`config.mk`:
```
export PLATFORM = ihp-sg13g2
export DESIGN_NAME = mem_io_responder
export DESIGN_NICKNAME = d
export VERILOG_FILES = /design/src/rtl/mem_io_responder.sv
export SDC_FILE = /design/constraint.sdc
export NUM_CORES = 2
export LEC_CHECK = 0
export ABC_CLOCK_PERIOD_IN_PS = 1600
export BUFFER_PORTS_ARGS = -buffer_cell sg13g2_buf_2
export CAP_MARGIN = 20
export CELL_PAD_IN_SITES_DETAIL_PLACEMENT = 0
export CELL_PAD_IN_SITES_GLOBAL_PLACEMENT = 2
export CORE_MARGIN = 30
export CORE_UTILIZATION = 42
export DETAILED_ROUTE_END_ITERATION = 16
export PLACE_DENSITY = 0.81
export SLEW_MARGIN = 20
export SYNTH_ARGS = -nofsm -noshare
export SYNTH_HDL_FRONTEND = slang
export SYNTH_SLANG_ARGS = --single-unit
```
`constraint.sdc`:
```
create_clock -name Clock -period 1.6 [get_ports Clock]
set_input_delay 0.08 -clock Clock [delete_from_list [all_inputs] [get_ports Clock]]
set_output_delay 0.08 -clock Clock [all_outputs]
set_load 0.03 [all_outputs]
```
`src/rtl/mem_io_responder.sv`:
```
// mem_io_responder: processor-side bus responder decoding RAM, LEDs, switches and a down-counting timer
module mem_io_responder #(
  parameter int MEM_AW   = 7,
  parameter int N_LED    = 10,
  parameter int N_SW     = 10,
  parameter int PRESCALE = 50000,
  parameter int PS_W     = 16
) (
  input  logic              Clock,
  input  logic              Resetn,
  input  logic [15:0]       ADDR,
  input  logic [15:0]       DOUT,
  input  logic              W,
  output logic [15:0]       DIN,
  input  logic [N_SW-1:0]   SW,
  output logic [N_LED-1:0]  LEDR,
  output logic              Tick_flag
);
  logic [15:0] mem [2**MEM_AW];
  logic [15:0] din_q, din_d, cnt_q, cnt_d, rld_q, rld_d;
  logic [N_LED-1:0] led_q, led_d;
  logic [N_SW-1:0] sw1_q, sw2_q;
  logic [PS_W-1:0] ps_q, ps_d;
  logic en_q, en_d, ar_q, ar_d, flag_q, flag_d;
  logic sel_ram, sel_led, sel_sw, sel_tmr, wr_cnt, wr_ctl, run, tick, unused_addr;
  logic [MEM_AW-1:0] idx;
  assign idx         = ADDR[MEM_AW-1:0];
  assign sel_ram     = ADDR[15:12] == 4'h0;
  assign sel_led     = ADDR[15:12] == 4'h1;
  assign sel_sw      = ADDR[15:12] == 4'h2;
  assign sel_tmr     = ADDR[15:12] == 4'h3;
  assign wr_cnt      = W && sel_tmr && !ADDR[0];
  assign wr_ctl      = W && sel_tmr && ADDR[0];
  assign run         = en_q && cnt_q != '0;
  assign tick        = run && ps_q == PS_W'(PRESCALE - 1);
  assign unused_addr = ^ADDR[11:MEM_AW];
  // Read data is taken from next-state values so same-cycle writes are visible (write-first)
  always_comb begin
    led_d  = W && sel_led ? DOUT[N_LED-1:0] : led_q;
    ps_d   = (wr_cnt || tick || !run) ? '0 : ps_q + PS_W'(1);
    cnt_d  = wr_cnt ? DOUT : !tick ? cnt_q : cnt_q == 16'd1 ? (ar_q ? rld_q : '0) : cnt_q - 16'd1;
    rld_d  = wr_cnt ? DOUT : rld_q;
    en_d   = wr_ctl ? DOUT[0] : en_q;
    ar_d   = wr_ctl ? DOUT[1] : ar_q;
    flag_d = (tick && cnt_q == 16'd1) || (flag_q && !(wr_ctl && DOUT[2]));
    din_d  = sel_ram ? (W ? DOUT : mem[idx]) :
             sel_led ? 16'(led_d) :
             sel_sw  ? 16'(sw2_q) :
             sel_tmr ? (ADDR[0] ? {13'b0, flag_d, ar_d, en_d} : cnt_d) : '0;
  end
  always_ff @(posedge Clock or negedge Resetn)
    if (!Resetn) begin
      din_q  <= '0;
      led_q  <= '0;
      sw1_q  <= '0;
      sw2_q  <= '0;
      cnt_q  <= '0;
      rld_q  <= '0;
      ps_q   <= '0;
      en_q   <= 1'b0;
      ar_q   <= 1'b0;
      flag_q <= 1'b0;
    end else begin
      din_q  <= din_d;
      led_q  <= led_d;
      sw1_q  <= SW;
      sw2_q  <= sw1_q;
      cnt_q  <= cnt_d;
      rld_q  <= rld_d;
      ps_q   <= ps_d;
      en_q   <= en_d;
      ar_q   <= ar_d;
      flag_q <= flag_d;
    end
  always_ff @(posedge Clock)
    if (W && sel_ram) mem[idx] <= DOUT;
  assign DIN       = din_q;
  assign LEDR      = led_q;
  assign Tick_flag = flag_q;
endmodule

```
# After elaboration in Yosys (flattened, before gate mapping)
# Memory sizes are Yosys's and may differ from the RTL's.
# Cells that the tools add are included.
dict set report op_classes {
  addsub 2
  multipliers 0
  n_div 0
  n_lt_le_gt_ge 0
  n_eq_ne 5
  shifts 0
  mux 16
  n_bitwise 0
  reduce_logical 18
}
# op count
set op_table {}
lappend op_table {{$mux W16} 11}
lappend op_table {{$add A16 B1 Y16 const B} 1}
lappend op_table {{$eq A16 B1 Y1 const B} 1}
lappend op_table {{$eq A16 B16 Y1 const B} 1}
lappend op_table {{$reduce_bool A16 Y1} 1}
lappend op_table {{$sub A16 B1 Y16 const B} 1}
lappend op_table {{$logic_and A1 B1 Y1} 10}
lappend op_table {{$mux W10} 1}
lappend op_table {{$eq A4 B2 Y1 const B} 2}
lappend op_table {{$eq A4 B1 Y1 const B} 1}
lappend op_table {{$logic_not A4 Y1} 1}
lappend op_table {{$mux W1} 4}
lappend op_table {{$logic_not A1 Y1} 3}
lappend op_table {{$logic_or A1 B1 Y1} 3}
dict set report word_totals {
  ff_bits 97
  latchBits 0
  ram_bits 2048
  mem_bits_ro 0
  input_bits 45
  output_inout_bits 27
  wordCells 52
  memories 1
}
# memory words width read_ports rd_clocked_by_memory_dff write_ports line_no
set mem_list {}
lappend mem_list {mem 128 16 1 0 1 19} ;# logic [15:0] mem [2**MEM_AW];

# Logic depth before layout (Yosys ltp)
dict set report depth {
  depth_word 12
  depth_mapped 14
  mapped_depth_nobuf 8
}

# Least setup slack after synthesis
# OpenSTA, ideal clock, no wires.
dict set report synth_timing {
  path_kind {flip-flop to flip-flop}
  startpoint {register ps_q[0]}
  endpoint {register din_q[13], in the netlist DIN[13]}
  setup_ns 0.138
  t_arrival_ns 1.557
  required_ns 1.462
  path_slack_ns -0.096
  path_stages_with_launch 12
  path_buffers 3
  period_less_slack_ns 1.696
  cell_sequence {dfrbpq_1 -> buf_16 -> and4_1 -> buf_8 -> nand4_1 -> or4_1 -> buf_8 -> nor4_2 -> nand3b_1 -> nand4_1 -> nor4_2 -> a221oi_1}
}
dict set report synth_via {
  elab_chain_len 9
}
# item line_no
set synth_lines {}
lappend synth_lines {{start: declaration} 23} ;# logic [PS_W-1:0] ps_q, ps_d;
lappend synth_lines {{start signal: assignment} 70} ;# ps_q <= ps_d;
lappend synth_lines {{$eq A16 B16 Y1} 35} ;# assign tick = run && ps_q == PS_W'(PRESCALE - 1);
lappend synth_lines {{$logic_and A1 B1 Y1} 35}
lappend synth_lines {{$mux W16 (2 in a row)} 41} ;# cnt_d = wr_cnt ? DOUT : !tick ? cnt_q : cnt_q == 16'd1 ? (ar_q ? rld_q : '0) : cnt_q - 16'd1;
lappend synth_lines {{$mux W16 (2 in a row)} 49} ;# sel_tmr ? (ADDR[0] ? {13'b0, flag_d, ar_d, en_d} : cnt_d) : '0;
lappend synth_lines {{$mux W16} 48} ;# sel_sw ? 16'(sw2_q) :
lappend synth_lines {{$mux W16} 47} ;# sel_led ? 16'(led_d) :
lappend synth_lines {{$mux W16} 46} ;# din_d = sel_ram ? (W ? DOUT : mem[idx]) :
lappend synth_lines {{named net din_d[13]} 20} ;# logic [15:0] din_q, din_d, cnt_q, cnt_d, rld_q, rld_d;
lappend synth_lines {{end signal: assignment} 64} ;# din_q <= din_d;
lappend synth_lines {{end: declaration} 20}
# The timed path passes the listed nets, and every way through them passes these cells.
# A chain may end at the register's enable or synchronous reset.

# Final worst setup path
dict set report layout_timing {
  startpoint {input port ADDR[2]}
  endpoint {register din_q[10], in the netlist DIN[10]}
}
dict set report layout_via {
  elab_chain_len 3
}
# item line_no
set layout_lines {}
lappend layout_lines {{start: declaration} 11} ;# input logic [15:0] ADDR,
lappend layout_lines {{$mem_v2 Z128 W16} --}
lappend layout_lines {{$mux W16 (2 in a row)} 46}
lappend layout_lines {{named net din_d[10]} 20}
# The timed path passes the listed nets, and every way through them passes these cells.

==> run summary <==
The run finished, with violations left. The checks that failed: fanout limit, setup timing. The run gives 80419 as the via count of the first global-routing pass. Using the TritonRoute via totals, the vias-per-cell ratio works out to 6.41. The startpoint identified for the worst register-to-register timing path is mem[90][10].

For the final database, setup skew stands at 0.0158 ns. The startpoint type of the worst setup path was an input pin. The time the final worst path needs with I/O delays and setup works out to 2.28 ns. The die covers 516000 µm².

Entering global routing, the biggest net connects 17 pins. The final worst slack was -0.677 ns; the total number of tap cells was 0. The run gives 65.8% as the worst relative slew slack. Dividing the final minimum period by the clock period gives 142%. In this run the deepest clock path goes through 4 buffers.

The total core area was 433000 µm². The logs give 72 for the boundary pin count and 2.61 ns for the worst path arrival time. The final layout contains routed wiring with a total length of 552000 µm. The global router's overall resource usage is 13.4%. Setup violations remaining at the end of the flow were counted as 709. STA classifies the critical path endpoint as a flip-flop. Global routing finished with a remaining overflow of 0. For the CTS H-tree depth, the log shows 6.

Among all flip-flop cells after synthesis, the most frequent one is sg13g2_dfrbpq_1. Across the run, the number of max-cap violations was 0. The final net count came out at 12438. The signal on the critical path passes through buf_4 -> buf_1 -> buf_8 -> buf_2 -> buf_1 -> and2_1 -> a22oi_1 -> nand4_1 -> buf_4 -> a21oi_1 -> nand2_1 -> or4_1 -> nor4_2 -> o21ai_1. Detailed routing inserted a total of 79704 vias. The static leakage was 14200 nW. The root buffer cell chosen for the clock tree is sg13g2_buf_16. The initial antenna violation count came out at 12. The class of the most critical setup path was in2reg.

The number of warnings printed during yosys synthesis was 1. The slew at the pin with the worst max-slew slack came out at 0.858 ns. TritonCTS built the clock tree. The timing-limited maximum frequency was 0.439 GHz; the length in cells of the worst reg-to-reg path was 9. From left edge to right edge, the die measures 718 µm. Clock tree synthesis found a total of 2145 sinks. The most common library cell in the layout ignoring fill and taps was sg13g2_dfrbpq_1. Across all register-to-register paths, the minimum setup slack is -0.54 ns.

The maximum fanout along the worst path works out to 8. Cell at the slowest stage of the critical path: sg13g2_nor4_2. The final hold violation count is 0, and the total clock buffers created by CTS is 350.

For the worst-skew pair, the clock arrives at the later sink with an insertion delay of 0.48 ns. The logs give 216000 µm² for the area after detailed placement and 261000 µm for the Metal2 layer wirelength in the final routing. With fillers left out, the area of the finished cells amounts to 235000 µm². Port buffering added 66 buffers. In this run the most critical hold path is launched from sw1_q[7]. The routed design uses 31500 µm of Metal4 wire.

The number of max-fanout violations in the final report came out at 3. The number of remaining DRC errors was 0. After the first detailed-routing iteration, the DRC count stood at 6211.

The number of inserted filler cells in the final layout is 22391, and the synthesized instance count is 8381. The synthesized design contains 2145 register bits. The average instance in the mapped netlist occupies 21.7 µm².

The library cells used most frequently in the layout, excluding fill and tap cells, are sg13g2_dfrbpq_1, sg13g2_tiehi, sg13g2_mux2_1. The min-delay analysis places its worst path in the category reg2reg. The vertical extent of the die was 718 µm. The fraction of final layout cells with drive strength greater than 1 was 15.7%. Setup repair after global routing could not meet its margin everywhere. The first global-routing pass estimated 753000 µm of wire.

After clock tree synthesis, the clock-pin slew on the worst setup and hold paths is 0.02 ns. The run gives 436000 µm as the HPWL after detailed placement. Power spread over the standard cell area amounts to 566 nW/µm².

The count of distinct cell types in the synthesized netlist came out at 37. The maximum single-stage delay on the critical path works out to 0.34 ns. The destination of the worst hold path is sw2_q[7].

The area of the mapped netlist was 182000 µm². Endpoint of the worst register-to-register path: DIN[10]. Row generation in the floorplan step produced 174 rows. The logs give 0.552 for the final estimated routing congestion in global placement and 0.0275 V for the maximum vdd ir drop. The area added between synthesis and finish is 29.3%, and the number of cells on the worst hold path is 0.

The hold slack is 0.193 ns, and the critical path data required time is 1.93 ns. For this configuration, the core starts out at a cell density of 42.1%. For this run, the register share of the synthesized area comes to 57.7%. Before antenna repair, the detailed router went through 6 iterations. The average routed wire per standard cell was 44.4 µm; the length of routed Metal3 wiring was 255000 µm. For the number of slew-limit violations in the final report, the log shows 0. The number of nets with antenna violations after detailed routing was 0.
-- cells in the mapped netlist (77+ instances only) --
library cell / count / area share (%)
sg13g2_dfrbpq_1: 2145 / 58
sg13g2_mux2_1: 1626 / 16
sg13g2_nand2_1: 995 / 4.0
sg13g2_o21ai_1: 990 / 4.9
sg13g2_a22oi_1: 545 / 3.2
sg13g2_buf_1: 317 / 1.3
sg13g2_buf_4: 302 / 2.4
sg13g2_buf_2: 214 / 1.1
sg13g2_a221oi_1: 200 / 1.6
sg13g2_nor2_1: 156 / 0.62
sg13g2_buf_8: 151 / 2.0
sg13g2_a21oi_1: 136 / 0.68
sg13g2_nand3_1: 98 / 0.49
sg13g2_nand4_1: 77 / 0.46
-- final cells by class --
| class | count | area (µm²) | share of cell area (%) |
|---|---|---|---|
| inverter | 35 | 192 | 0.0817 |
| multi-input combinational | 5215 | 64900 | 27.6 |
| timing repair buffer | 2598 | 32700 | 13.9 |
| sequential | 2145 | 105000 | 44.6 |
| clock inverter | 1 | 5.44 | 0.00231 |
| antenna | 6 | 32.7 | 0.0139 |
| tie | 2048 | 14900 | 6.31 |
| clock buffer | 390 | 17700 | 7.51 |
-- per-stage QoR --
stage | TNS (ns) | setup WS, ns | utilization, % | std cells | total power [mW]
after floorplan | -0.0538 | -0.0538 | - | 10428 | 77.1
after global placement | -754.52 | -1.51 | 49.9 | 11951 | 80.1
after detailed placement | -758.53 | -1.47 | 49.9 | 11953 | 80.1
after CTS | -31.36 | -0.510 | 54.3 | 12421 | 133
after global routing | -8.63 | -0.665 | 54.4 | 12438 | 135
final | -33.42 | -0.677 | 54.4 | 12438 | 133
-- how the worst max path moves through the flow --
stage	start	end	slack, ns	cells past startpoint
after global placement	ADDR[0]	DIN[10]	-1.51	15
after CTS	mem[90][10]	DIN[10]	-0.51	9
after detailed placement	ADDR[0]	DIN[10]	-1.47	15
after floorplan	ps_q[1]	DIN[13]	-0.05	11
final	ADDR[2]	DIN[10]	-0.68	14
after global routing	mem[88][10]	DIN[10]	-0.66	9
-- registers in the layout, indices dropped and copies added (netlist names) --
signal	flops
cnt_q	16
mem	2048
DIN	16
en_q	1
rld_q	16
ps_q	16
sw1_q	10
LEDR	10
ar_q	1
sw2_q	10
Tick_flag	1
-- power by group --
part | total (mW) | switching (mW) | internal, mW
Sequential | 73.8 | 0.268 | 73.5
Clock | 53.2 | 17.8 | 35.4
Combinational | 6.10 | 3.99 | 2.10
Total | 133 | 22.0 | 111
-- worst max-delay path, delay by kind of cell --
family,cells,cell delay [ns]
AOI/OAI and AO/OA,3,0.42
buffers and inverters,6,0.86
and+or+nand+nor,5,1.21
-- what timing repair did --
item	in CTS	in global routing
pin swaps	65	53
cloned	0	0
hold buffers	45	0
hold endpoints to repair	150	0
setup buffers	39	29
resized for setup	69	68
endpoints found under the setup margin	99	1351
-- cell families (layout without fill, tap and decap cells) --
logic type,count (synthesis),after routing,share of synthesized area (%)
flops,2145,2145,57.7
compound gates,1905,1905,10.7
mux,1690,1690,17.5
simple gates,1595,1595,7.03
buf+inv,1020,3024,6.82
xor+xnor,25,25,0.199
other cells,1,2054,0.00399
-- metal layers --
| metal | up-vias | part of all wire [%] | global-route usage [%] |
|---|---|---|---|
| Metal3 | 3200 | 46 | 22.6 |
| Metal1 | 37868 | - | - |
| Metal4 | 174 | 5.7 | 0.698 |
| Metal2 | 38462 | 47 | 30.5 |
| Metal5 | - | 0.80 | 0.300 |
(Power assumes the default switching activity.)
